===== config.mk =====
export PLATFORM = asap7
export DESIGN_NAME = mem_arb_mc
export DESIGN_NICKNAME = d
export VERILOG_FILES = /design/src/rtl/mem_pkg.sv /design/src/rtl/rr_arbiter.sv /design/src/rtl/mem_arb_mc.sv
export SDC_FILE = /design/constraint.sdc
export NUM_CORES = 1
export LEC_CHECK = 0
export ABC_AREA = 1
export BUFFER_PORTS_ARGS = -buffer_cell BUFx3_ASAP7_75t_R
export CAP_MARGIN = 10
export CORE_AREA = 2 2 25.6 30.5
export CORNER = BC
export DETAILED_ROUTE_END_ITERATION = 12
export DIE_AREA = 0 0 27.6 32.5
export PLACE_DENSITY = 0.65
export REMOVE_ABC_BUFFERS = 1
export SETUP_SLACK_MARGIN = 20.0
export SKIP_LAST_GASP = 1
export SYNTH_ARGS = -nofsm -noshare
export SYNTH_HDL_FRONTEND = slang
export SYNTH_SLANG_ARGS = --single-unit
export TNS_END_PERCENT = 30

===== constraint.sdc =====
# times in ps, capacitances in fF
create_clock -name clk -period 590 [get_ports clk]
set_input_delay 29.5 -clock clk [delete_from_list [all_inputs] [get_ports clk]]
set_output_delay 29.5 -clock clk [all_outputs]
set_load 1 [all_outputs]

===== src/rtl/mem_pkg.sv =====
// Shared types and constants for the arbitrated single-port memory controller.
package mem_pkg;

    typedef enum logic [1:0] {
        IDLE   = 2'd0,
        ACCESS = 2'd1,
        RESP   = 2'd2
    } state_e;

    localparam int unsigned RD_LAT_MIN = 1;
    localparam int unsigned RD_LAT_MAX = 4;
    localparam int unsigned CNT_W      = $clog2(RD_LAT_MAX);

endpackage


===== src/rtl/rr_arbiter.sv =====
// Round-robin request picker: first asserted req at or after ptr, wrapping.
module rr_arbiter #(
    parameter int unsigned NUM_CH = 2,
    parameter int unsigned PTR_W  = (NUM_CH > 1) ? $clog2(NUM_CH) : 1
) (
    input  logic [NUM_CH-1:0] req,
    input  logic [PTR_W-1:0]  ptr,
    output logic [PTR_W-1:0]  grant_idx,
    output logic              grant_vld
);

    logic [PTR_W-1:0] idx;

    always_comb begin
        grant_idx = '0;
        grant_vld = 1'b0;
        idx       = '0;
        for (int unsigned i = 0; i < NUM_CH; i++) begin
            idx = PTR_W'((32'(ptr) + i) % NUM_CH);
            if (!grant_vld && req[idx]) begin
                grant_vld = 1'b1;
                grant_idx = idx;
            end
        end
    end

endmodule


===== src/rtl/mem_arb_mc.sv =====
// Multi-channel memory controller: round-robin arbitration in front of a
// byte-maskable register-file memory, one transaction in flight at a time.
module mem_arb_mc
    import mem_pkg::*;
#(
    parameter int unsigned WIDTH      = 8,
    parameter int unsigned DEPTH      = 32,
    parameter int unsigned NUM_CH     = 2,
    parameter int unsigned ADDR_WIDTH = $clog2(DEPTH),
    parameter int unsigned RD_LAT     = 1
) (
    input  logic                         clk,
    input  logic                         rst,
    input  logic [NUM_CH-1:0]            valid,
    input  logic [NUM_CH-1:0]            wr_rd,
    input  logic [NUM_CH*ADDR_WIDTH-1:0] addr,
    input  logic [NUM_CH*WIDTH-1:0]      wdata,
    input  logic [NUM_CH*WIDTH/8-1:0]    wstrb,
    output logic [NUM_CH-1:0]            ready,
    output logic [NUM_CH*WIDTH-1:0]      rdata,
    output logic [NUM_CH-1:0]            err
);

    localparam int unsigned STRB_W = WIDTH / 8;
    localparam int unsigned PTR_W  = (NUM_CH > 1) ? $clog2(NUM_CH) : 1;

    state_e                state_q, state_d;
    logic [PTR_W-1:0]      ptr_q, gnt_q, grant_idx;
    logic                  grant_vld;
    logic [CNT_W-1:0]      cnt_q;
    logic                  wr_q;
    logic [ADDR_WIDTH-1:0] addr_q;
    logic [WIDTH-1:0]      wdata_q;
    logic [STRB_W-1:0]     wstrb_q;
    logic [WIDTH-1:0]      mem [DEPTH];

    logic                  oor_c, last_c, mem_we_c;
    logic [NUM_CH-1:0]     ready_d, err_d;
    logic [NUM_CH*WIDTH-1:0] rdata_d;

    rr_arbiter #(.NUM_CH(NUM_CH), .PTR_W(PTR_W)) u_arb (
        .req       (valid),
        .ptr       (ptr_q),
        .grant_idx (grant_idx),
        .grant_vld (grant_vld)
    );

    assign oor_c  = (32'(addr_q) >= DEPTH);
    assign last_c = (cnt_q == '0);

    always_ff @(posedge clk or negedge rst) begin
        if (!rst) state_q <= IDLE;
        else      state_q <= state_d;
    end

    always_comb begin
        state_d = state_q;
        unique case (state_q)
            IDLE:    if (grant_vld) state_d = ACCESS;
            ACCESS:  if (last_c)    state_d = RESP;
            RESP:    state_d = IDLE;
            default: state_d = IDLE;
        endcase
    end

    // Response values are computed on the last ACCESS cycle so the output
    // registers present them for exactly the RESP cycle.
    always_comb begin
        ready_d  = '0;
        err_d    = '0;
        rdata_d  = '0;
        mem_we_c = 1'b0;
        if (state_q == ACCESS && last_c) begin
            ready_d[gnt_q] = 1'b1;
            err_d[gnt_q]   = oor_c;
            if (!wr_q && !oor_c) rdata_d[32'(gnt_q)*WIDTH +: WIDTH] = mem[addr_q];
        end
        if (state_q == RESP && wr_q && !oor_c) mem_we_c = 1'b1;
    end

    always_ff @(posedge clk or negedge rst) begin
        if (!rst) begin
            ptr_q   <= '0;
            gnt_q   <= '0;
            cnt_q   <= '0;
            wr_q    <= 1'b0;
            addr_q  <= '0;
            wdata_q <= '0;
            wstrb_q <= '0;
            ready   <= '0;
            err     <= '0;
            rdata   <= '0;
        end else begin
            if (state_q == IDLE && grant_vld) begin
                gnt_q   <= grant_idx;
                wr_q    <= wr_rd[grant_idx];
                addr_q  <= addr[32'(grant_idx)*ADDR_WIDTH +: ADDR_WIDTH];
                wdata_q <= wdata[32'(grant_idx)*WIDTH +: WIDTH];
                wstrb_q <= wstrb[32'(grant_idx)*STRB_W +: STRB_W];
                cnt_q   <= CNT_W'(RD_LAT - 1);
            end else if (state_q == ACCESS && !last_c) begin
                cnt_q   <= cnt_q - CNT_W'(1);
            end
            if (state_q == RESP) begin
                ptr_q <= (32'(gnt_q) == NUM_CH - 1) ? '0 : gnt_q + PTR_W'(1);
            end
            ready <= ready_d;
            err   <= err_d;
            rdata <= rdata_d;
        end
    end

    // Byte-masked commit during RESP; reset clears the whole array.
    always_ff @(posedge clk or negedge rst) begin
        if (!rst) begin
            for (int unsigned i = 0; i < DEPTH; i++) mem[i] <= '0;
        end else if (mem_we_c) begin
            for (int unsigned b = 0; b < STRB_W; b++) begin
                if (wstrb_q[b]) mem[addr_q][b*8 +: 8] <= wdata_q[b*8 +: 8];
            end
        end
    end

endmodule


## Word-level counts from Yosys, hierarchy flattened

Index checks and enable logic that the tools add are counted.

| word-level totals | value |
|---|---|
| register bits after elaboration | 295 |
| bits in latches | 0 |
| memory bits (writable) | 0 |
| bits in read-only memories | 0 |
| input port bits | 34 |
| output and inout bits | 20 |
| logic and storage cells | 107 |
| memories | 0 |

| cells by class | value |
|---|---|
| $add $sub $neg | 4 |
| multiply operators | 1 |
| div/mod/pow operators | 0 |
| magnitude comparators | 7 |
| equal/unequal tests | 4 |
| shift-type cells | 5 |
| muxes and demuxes | 28 |
| bitwise gates (word level) | 2 |
| reduce and logical (&&, ||, !) cells | 14 |

Operators by type and width:

| operator | count |
|---|---|
| $bwmux 256 | 1 |
| $bmux 8 s5 | 1 |
| $demux 8 s5 | 1 |
| $neg 4->34 | 1 |
| $shift 8x34->16 const A | 1 |
| $shiftx 8x34->16 | 1 |
| $mux 16 | 2 |
| $mux 8 | 3 |
| $and 16x16->16 | 1 |
| $shiftx 16x5->8 | 1 |
| $mux 1 | 13 |
| $mux 2 | 5 |
| $shiftx 10x5->5 | 1 |
| $lt 1x2->1 const B | 4 |
| $logic_and 1x1->1 | 7 |
| $ge 6x6->1 const B | 1 |
| $lt 6x1->1 const B | 1 |
| $not 5->6 | 1 |
| $logic_not 2->1 | 2 |
| $mul 1x3->4 const B | 1 |
| $ne 2x2->1 const B | 2 |
| $pmux 2 s2 | 1 |
| $reduce_and 2->1 | 2 |
| $add 1x1->1 const B | 2 |
| 8 further kinds | 9 |

## Longest topological paths before layout

Gate-level depths: netlist of run 1.

| depth | value |
|---|---|
| depth in word-level cells | 8 |
| gate-level depth with buffers | 9 |
| gate-level depth less buffers | 7 |

## Hierarchy

Synthesis of run 1 repeated with hierarchy kept, for this count alone.

| unflattened totals | value |
|---|---|
| cells, all modules | 1850 |
| area total of the unflattened synthesis | 251.563 um2 |

By module, submodules not included:

| module | times used | cells an instance | area each (um2) | seq. area each (um2) |
|---|---|---|---|---|
| mem_arb_mc | 1 | 1846 | 251.257 | 111.829 |
| rr_arbiter | 1 | 4 | 0.306 | 0.000 |

## Least setup slack after synthesis of run 1

No wires, ideal clock.

| timing path | value |
|---|---|
| path type | register to register |
| start | reg addr_q[3] |
| end | reg mem[13] (netlist name) |
| setup time | 15.4 ps |
| arrival time | 185.3 ps |
| data required time | 574.6 ps |
| setup slack | 389.3 ps |
| stages on the path, launching flop included | 8 |
| path buffers | 2 |
| clock period less this slack | 200.7 ps |
| path through | DFFASRHQNx1 INVx1 AND3x1 BUFx2 NAND2x1 BUFx6f NAND2x1 OAI21x1 |

| between the ends | value |
|---|---|
| longest elaborated chain between the ends | 6 |
| elaborated cells between the ends (all ways) | 7 |
| classes of those cells | order compare: 2; mux: 3; bitwise: 1; reduce/logical: 1 |

RTL lines:

| element | RTL line | source |
|---|---|---|
| start, declared | mem_arb_mc.sv:32 | `logic [ADDR_WIDTH-1:0] addr_q;` |
| start signal, assigned | mem_arb_mc.sv:97 | `addr_q <= addr[32'(grant_idx)*ADDR_WIDTH +: ADDR_WIDTH];` |
| $not 5->6 (implied by the code) (*) | mem_arb_mc.sv:119 | `if (wstrb_q[b]) mem[addr_q][b*8 +: 8] <= wdata_q[b*8 +: 8];` |
| $ge 6x6->1 (implied by the code) / $lt 6x1->1 (equally long branches) | mem_arb_mc.sv:119 |  |
| $logic_and 1x1->1 (implied by the code) | mem_arb_mc.sv:119 |  |
| $mux 8 (implied by the code) | mem_arb_mc.sv:119 |  |
| $demux 8 s5 (*) | mem_arb_mc.sv:119 |  |
| $bwmux 256 (*) | mem_arb_mc.sv:119 |  |
| end signal, assigned by index | mem_arb_mc.sv:119 |  |
| end, declared | mem_arb_mc.sv:35 | `logic [WIDTH-1:0] mem [DEPTH];` |

Every way passes the cells marked *; elsewhere a longest branch is shown, timed or not.
A chain may end at the register's enable or synchronous reset.

## Worst setup path in the final report of run 1

| timing path | value |
|---|---|
| start | reg addr_q[0] |
| end | reg rdata[3] |

| between the ends | value |
|---|---|
| longest elaborated chain between the ends | 8 |

RTL lines:

| element | RTL line | source |
|---|---|---|
| $not 5->6 (implied by the code) | mem_arb_mc.sv:76 | `if (!wr_q && !oor_c) rdata_d[32'(gnt_q)*WIDTH +: WIDTH] = mem[addr_q];` |
| $bmux 8 s5 | mem_arb_mc.sv:76 |  |
| $mux 8 (implied by the code) (2 in a row) | mem_arb_mc.sv:76 |  |
| $shiftx 8x34->16 | mem_arb_mc.sv:76 |  |
| $and 16x16->16 (no line) | - |  |
| $mux 16 | mem_arb_mc.sv:76 |  |
| $mux 16 | mem_arb_mc.sv:73 | `if (state_q == ACCESS && last_c) begin` |
| via rdata_d[3] | mem_arb_mc.sv:39 | `logic [NUM_CH*WIDTH-1:0] rdata_d;` |
| end signal, assigned | mem_arb_mc.sv:109 | `rdata <= rdata_d;` |
| end, declared | mem_arb_mc.sv:20 | `output logic [NUM_CH*WIDTH-1:0] rdata,` |

The timed path passes the listed nets, and every way through them passes these cells. The select of a mux whose other input is x is not followed.

==> results of run 1 <==
==> cell usage in the layout (no fill, tap or decap) <==
cell type    count
AND2x2           8
AND3x1          10
AND4x1          64
AO21x1           9
AO22x1           4
AOI21x1        211
BUFx12           1
BUFx16f         14
BUFx2           77
BUFx3           64
BUFx6f           5
BUFx8            7
DFFASRHQNx1    295
INVx1          255
INVx3            3
INVx4            1
NAND2x1        488
NOR2x1          28
NOR2x2           3
OA211x2          1
OA21x2           4
OA22x2           3
OAI21x1        263
OAI22x1          7
OR2x2           36
OR4x2            1
TIEHIx1        295
TIELOx1          2
==> worst register-to-register path: cells and delay by family (launching register included) <==
family	cells	stage delay (ps)
DFF	1	106
and+or+nand+nor	3	83
AOI/OAI and AO/OA	3	40
buffers and inverters	2	195
==> worst paths after layout <==
path,start,to,slack (ps),cells past startpoint
worst max-delay path,addr_q[0],rdata[3],156,8
worst min-delay path,rst,mem[104],3,4
worst max register to register,addr_q[0],rdata[3],156,8
worst min register to register,mem[193],mem[193],38,1
max in group asynchronous,rst,mem[242],377,5
min in group clk,wstrb[0],wstrb_q,4,4
==> sequential cells by signal (all words and copies together), names as in the netlist <==
signal and count:
gnt_q 1, wstrb_q 1, ptr_q 1, mem 256, wr_q 1, rdata 16
ready 2, wdata_q 8, addr_q 5, cnt_q 2, state_q 2
==> cell type report <==
cell class | instances | area [sq um]
Tie cell | 297 | 12.99
Clock buffer | 25 | 6.167
Timing Repair Buffer | 143 | 11.72
Multi-Input combinational cell | 1140 | 115.5
Inverter | 257 | 11.30
Fill cell | 3206 | 385.3
Clock inverter | 2 | 0.1604
Tap cell | 208 | 6.065
Sequential cell | 295 | 111.8
==> layer usage <==
layer	track usage [%]	wire, um	vias to the layer above
M1	-	-	6102
M2	17.41	2091	9554
M6	0	0	0
M5	1.073	89	2
M4	1.227	476	84
M7	0	0	-
M3	16.38	3028	834
==> through the flow <==
stage	setup TNS [ps]	worst slack (ps)	utilization [%]	hold WS (ps)	instances
after CTS	0	168.0	41.70	0.07412	2366
final	0	155.8	41.71	3.212	2367
after global placement	0	175.5	39.94	37.90	2266
after detailed placement	0	171.7	39.94	38.37	2266
after global routing	0	141.4	41.71	0.5700	2367
after floorplan	-109265	-810.3	-	12.60	1989
==> report_power, final <==
group          total (mW)  switching (mW)  internal (mW)
Sequential           1.12           0.189          0.934
Clock               0.554           0.264          0.290
Combinational        1.49            1.07          0.417
Total                3.16            1.52           1.64
==> cells by family after synthesis <==
family | synth area share (%)
and+or+nand+nor | 22.73
other | 0.03491
DFF | 44.63
buffers and inverters | 9.234
AOI/OAI and AO/OA | 23.38
==> run metrics, run 1 <==
status=finished with violations; failing checks=max-slew violations; share of cells above drive strength 1=10.56%; skew final=7.828 ps; Synth area leaders=DFFASRHQNx1 (45%), NAND2x1 (17%), OAI21x1 (12%), AOI21x1 (9.8%), INVx1 (4.5%); drt total wl=5.685 mm; WP data required=646 ps; final period utilization=73.59%; die extent in x=27.60 um; count of cell types in the netlist=23; Yosys Warn Count=1; CP max stage cell=DFFASRHQNx1; H-tree levels=1; io pins=54; Detail Route Antenna Nets=0; wire per inst=2.402 um; Critical Path, Cell by Cell=INVx3 -> BUFx3 -> NAND2x1 -> AOI21x1 -> OAI21x1 -> NAND2x1 -> NOR2x1 -> AOI21x1; Synth top area share=44.63%; first-pass GRT wire length=8.671 mm; vias in the first global route=15,070; CP Max Fanout=61; Post-CTS Hold Buffers=73; TritonRoute pass-1 iters=4; worst-margin pin slew=358.7 ps; Worst slew margin=-12.11%; GPL Wtd Cong=0.5610; Die Y=32.50 um; Antenna diodes=0; Period minus WS final=434.2 ps; initial DRC count=321; drt drc=0; design area=275.8 sq um; Rows=104; PwrDens=11,480 mW/mm^2; Post-synth ARST share=100.0%; Fmax=2303 MHz; CP peak stage delay=106 ps; Setup Buffers After CTS=0; Vias=16,580; CTS tree=built; Area growth syn-to-layout=10.05%; DP Wirelength=3.623 mm; Yosys reg bits=295; RSZ-0062 raised after global routing=false; WP data arrival=490 ps; syn_area_per_cell=0.1369 sq um; Clock Latency Late Sink=68 ps; Mapped Cells=1,831; Layout Nets=2,184; crit path capture type=flop; Area after DPL=264.0 sq um; CTS-repair resized insts=0; largest net degree at the start of global routing=99; full die area=897.0 sq um; grt ovf=0; crit-path leading delay family=buffers and inverters; vias per inst=7.003; port bufs=51; Root Driver=BUFx8; Crit Path Category=reg -> reg; Synth area leader=DFFASRHQNx1; Hold Vio Cnt, Final=0; max-slew violations=65; top-count cell post-synth=NAND2x1; Setup Viol. Count Final=0; P_leak=128.6 nW; worst vdd ir=4.735 mV; Num CTS Buffers=16; max-cap violations=0; Synth top cells by count=NAND2x1 (488), DFFASRHQNx1 (295), OAI21x1 (263); core area=661.1 sq um; GR Util All Layers=7.490%; hold crit path type=in -> async; CP bufs+invs=2; total power=3.165 mW; clock tree sinks=295; top_reg_cell synth=DFFASRHQNx1; Critical Path Start Type=flop; starting density of the core=37.90%; Max Buffers Root-to-Sink=3; Post-Syn Area=250.6 sq um; CTS clk-pin slew, worst paths=15 ps; Seq/Total Area, Yosys=44.63%
(Power assumes the default switching activity.)
==> inputs of run 2 (changes only) <==
- clock period: 590 -> 450 ps (I/O delays scaled with it)
==> run 2 against run 1 <==
The flow now finishes without violations. Combinational power up 28%. Sequential power up 37%. Worst setup slack got worse by 36 ps. Die area is the same. First-iteration DRC count rose by 8.7%. Critical endpoint is now mem[160].
==> run metrics, run 2 (synthesized netlist as in run 1, its figures left out) <==
Hold Vio Cnt, Final=0; max-cap violations=0; core area=661.1 sq um; Crit Path Category=reg -> reg; most common cell after layout, fill and taps aside=NAND2x1; Max Buffers Root-to-Sink=3; clock tree sinks=295; drt total wl=5.587 mm; Detail Route Antenna Nets=0; skew final=7.790 ps; Vias=16,680; GR Util All Layers=7.402%; status=complete, no violations; Reg with most FFs=mem; Largest regs=mem: 256 flops, rdata: 16 flops, wdata_q: 8 flops; WP data required=505 ps; Period minus WS final=329.8 ps; Area growth syn-to-layout=10.92%; Die Y=32.50 um; vias in the first global route=15,410; Post-CTS Hold Buffers=80; Clock Latency Late Sink=68 ps; Setup Viol. Count Final=0; io pins=54; max reg flops=256; die extent in x=27.60 um; drt drc=0; first-pass GRT wire length=8.615 mm; Root Driver=BUFx8; PwrDens=15,070 mW/mm^2; initial DRC count=349; Antenna diodes=0; crit path capture type=flop; GPL Wtd Cong=0.5494; Min Hold Slack=3.501 ps; final period utilization=73.29%; H-tree levels=1; port bufs=51; grt ovf=0; max-slew violations=0; worst vdd ir=9.673 mV; full die area=897.0 sq um; footprint of the multi-input gates=115.5 sq um; RSZ-0062 raised after global routing=false; WP data arrival=385 ps; Sequential Area=111.8 sq um; largest net degree at the start of global routing=108; Critical Path Start Type=flop; Fmax=3032 MHz; share of cells above drive strength 1=11.18%; starting density of the core=37.90%; vias per inst=7.003; total power=4.190 mW; Worst slew margin=18.51%; Layout Nets=2,198; CTS tree=built; P_leak=130.3 nW; worst-margin pin slew=260.8 ps; CTS clk-pin slew, worst paths=14 ps; Rows=104; Num CTS Buffers=17; CP Max Fanout=107; fillers=3,217; hold crit path type=in -> reg; TritonRoute pass-1 iters=4; DP Wirelength=3.623 mm; wire per inst=2.346 um; Setup Buffers After CTS=0; most frequent cells in the layout=NAND2x1 (488), DFFASRHQNx1 (295), TIEHIx1 (295), OAI21x1 (263), INVx1 (255)
-- run 2: final cells by class --
class                           instances  area share, %
Tap cell                              208          2.182
Multi-Input combinational cell       1140          41.57
Sequential cell                       295          40.24
Tie cell                              297          4.674
Clock inverter                          6         0.3095
Timing Repair Buffer                  156          4.800
Clock buffer                           23          2.166
Inverter                              257          4.065
-- run 2: report_power, final --
| part | switching (mW) | leakage, nW | internal, mW |
|---|---|---|---|
| clock network | 0.365 | 6.44 | 0.383 |
| logic | 1.34 | 93.8 | 0.574 |
| registers | 0.308 | 30.1 | 1.22 |
| total | 2.01 | 130 | 2.18 |
-- run 2: critical path: stages (launching register included) --
cell         delay [ps]
DFFASRHQNx1          62
BUFx6f               46
NOR2x1               31
BUFx3                37
AND2x2               40
NAND2x1              42
AOI21x1              13
-- run 2: worst paths after layout --
| check | to | from | slack, ps | cells past startpoint |
|---|---|---|---|---|
| max in group asynchronous | mem[194] | rst | 377 | 5 |
| worst min-delay path | wdata_q[2] | wdata[2] | 4 | 6 |
| min in group asynchronous | mem[108] | rst | 9 | 5 |
| worst max register to register | mem[160] | addr_q[0] | 120 | 6 |
| worst min register to register | mem[128] | mem[128] | 39 | 1 |
| worst max-delay path | mem[160] | addr_q[0] | 120 | 6 |
-- run 2: routing by layer --
layer,up-vias,track usage [%],wire (um)
M7,-,0,0
M6,0,0,0
M5,0,1.344,123
M4,88,0.8462,395
M3,792,16.32,2984
M2,9669,17.13,2083
M1,6131,-,-
-- run 2: through the flow --
stage | cell area [sq um] | utilization [%] | worst slack (ps) | std cells | setup TNS, ps
6_report | 277.9 | 42.04 | 120.2 | 2382 | 0
5_1_grt | 277.9 | 42.04 | 118.3 | 2382 | 0
4_1_cts | 277.9 | 42.04 | 142.4 | 2382 | 0
3_5_place_dp | 265.1 | 40.10 | 148.4 | 2273 | 0
3_3_place_gp | 265.1 | 40.10 | 155.2 | 2273 | 0
2_1_floorplan | 251.6 | - | -950.3 | 1989 | -147625
==> inputs of run 3 (changes only) <==
- clock period: 450 -> 310 ps (I/O delays scaled with it)
==> run 3 against run 2 <==
Critical path type unchanged. Sequential share of layout area decreased by 0.80 points. Clock power up 43%. Maximum frequency up 26%. Cell area rose by 2.0%. Register-to-register slack got worse by 73 ps. Largest power group unchanged. Critical path depth grew 1. Total power is 48% higher.
==> run metrics, run 3 (synthesized netlist as in run 1, its figures left out) <==
wire per inst=2.350 um; Sequential Area=111.8 sq um; status=complete, no violations; Layout Nets=2,258; vias in the first global route=15,700; P_leak=137.4 nW; flop2flop setup slack=48 ps; total power=6.180 mW; Vias=17,120; Fmax=3812 MHz; final period utilization=84.63%; full die area=897.0 sq um; wire length on M3=3.091 mm; pre-CTS WS=67.33 ps; Setup Buffers After CTS=0; Finished Core Util=42.89%; Setup Viol. Count Final=0; initial DRC count=344; R2R Path Start=addr_q[0]; Detail Route Antenna Nets=0; footprint of the multi-input gates=115.5 sq um; worst reg2reg endpoint=rdata[15]; PwrDens=21,790 mW/mm^2; WP data required=357 ps; Reg with most FFs=mem; Largest regs=mem: 256 flops, rdata: 16 flops, wdata_q: 8 flops; most common cell after layout, fill and taps aside=NAND2x1; WL M4=480 um; die extent in x=27.60 um; worst vdd ir=12.14 mV; fillers=3,175; first-pass GRT wire length=8.815 mm; H-tree levels=1; Crit Path Category=reg -> reg; crit path capture type=flop; grt ovf=0; RSZ-0062 raised after global routing=false; Final WS setup=47.65 ps; Clock Latency Late Sink=66 ps; Rows=104; Cell Count Post-Placement=2,316; r2r worst-path depth=7; WP data arrival=309 ps; GR Util All Layers=7.597%; share of cells above drive strength 1=13.49%; clock tree sinks=295; max reg flops=256; port bufs=51; drt total wl=5.734 mm; setup_tns=0 ps; skew final=7.331 ps; final non-filler cell total=2,440; Hold Vio Cnt, Final=0; io pins=54; vias per inst=7.014; hold crit path type=in -> async; Root Driver=BUFx8; CTS tree=built; Period minus WS final=262.4 ps; Post-CTS Hold Buffers=98; CTS clk-pin slew, worst paths=18 ps; TritonRoute pass-1 iters=4; largest net degree at the start of global routing=100; core area=661.1 sq um; Critical Path Start Type=flop; GPL Wtd Cong=0.5651; CP Max Fanout=61; Num CTS Buffers=16; max-cap violations=0; max-slew violations=0; drt drc=0; worst-margin pin slew=195.0 ps; Die Y=32.50 um; DP Wirelength=3.618 mm; Antenna diodes=0; Worst slew margin=39.06%; most frequent cells in the layout=NAND2x1 (488), DFFASRHQNx1 (295), TIEHIx1 (295), OAI21x1 (263), INVx1 (255); Max Buffers Root-to-Sink=3; M2 Wirelength=2.085 mm; Area growth syn-to-layout=13.17%; starting density of the core=37.90%
==> run 3: cell count changes in the layout (fill, tap and decap cells not counted), moves of 2 or more <==
cell / delta
INVx5: -2
BUFx24: +3
BUFx2: +18
BUFx12: +2
BUFx3: +41
==> run 3: critical path, cell delays in order (launching register included) <==
cell	delay, ps
DFFASRHQNx1	70
BUFx6f	35
OR2x2	38
AOI21x1	10
OAI21x1	10
NAND2x1	14
NOR2x1	13
AOI21x1	12
==> run 3: worst max-delay path by stage <==
stage	from	end	depth (start not counted)
2_1_floorplan	addr_q[0]	mem[119]	6
3_3_place_gp	addr_q[0]	mem[52]	6
3_5_place_dp	addr_q[0]	rdata[3]	7
4_1_cts	addr_q[0]	rdata[3]	7
5_1_grt	addr_q[0]	rdata[15]	7
6_report	addr_q[0]	rdata[15]	7
==> run 3: cell type report <==
| type | count | share of cell area [%] |
|---|---|---|
| Multi-Input combinational cell | 1140 | 40.74 |
| Clock inverter | 2 | 0.05141 |
| Sequential cell | 295 | 39.43 |
| Timing Repair Buffer | 217 | 6.843 |
| Clock buffer | 24 | 2.226 |
| Inverter | 257 | 3.985 |
| Tap cell | 208 | 2.139 |
| Tie cell | 297 | 4.581 |
==> run 3: layer usage <==
metal  share of wire [%]  global-route usage, %  vias up
M5                   1.3                  1.017        0
M2                    36                  17.40     9908
M1                     -                      -     6249
M6                     0                      0        0
M4                   8.4                  1.090       65
M3                    54                  17.00      893
M7                     0                      0        -
==> run 3: power breakdown <==
group | total (mW) | switching [mW] | internal [mW]
sequential | 2.06 | 0.289 | 1.78
combinational | 3.04 | 2.13 | 0.915
clock | 1.07 | 0.503 | 0.571
total | 6.18 | 2.92 | 3.26
==> run 3: stage by stage <==
step	instance area, sq um	hold slack, ps
2_1_floorplan	251.6	-1.404
3_3_place_gp	269.9	28.55
3_5_place_dp	269.9	28.64
4_1_cts	283.6	1.794
5_1_grt	283.6	3.870
6_report	283.6	5.159
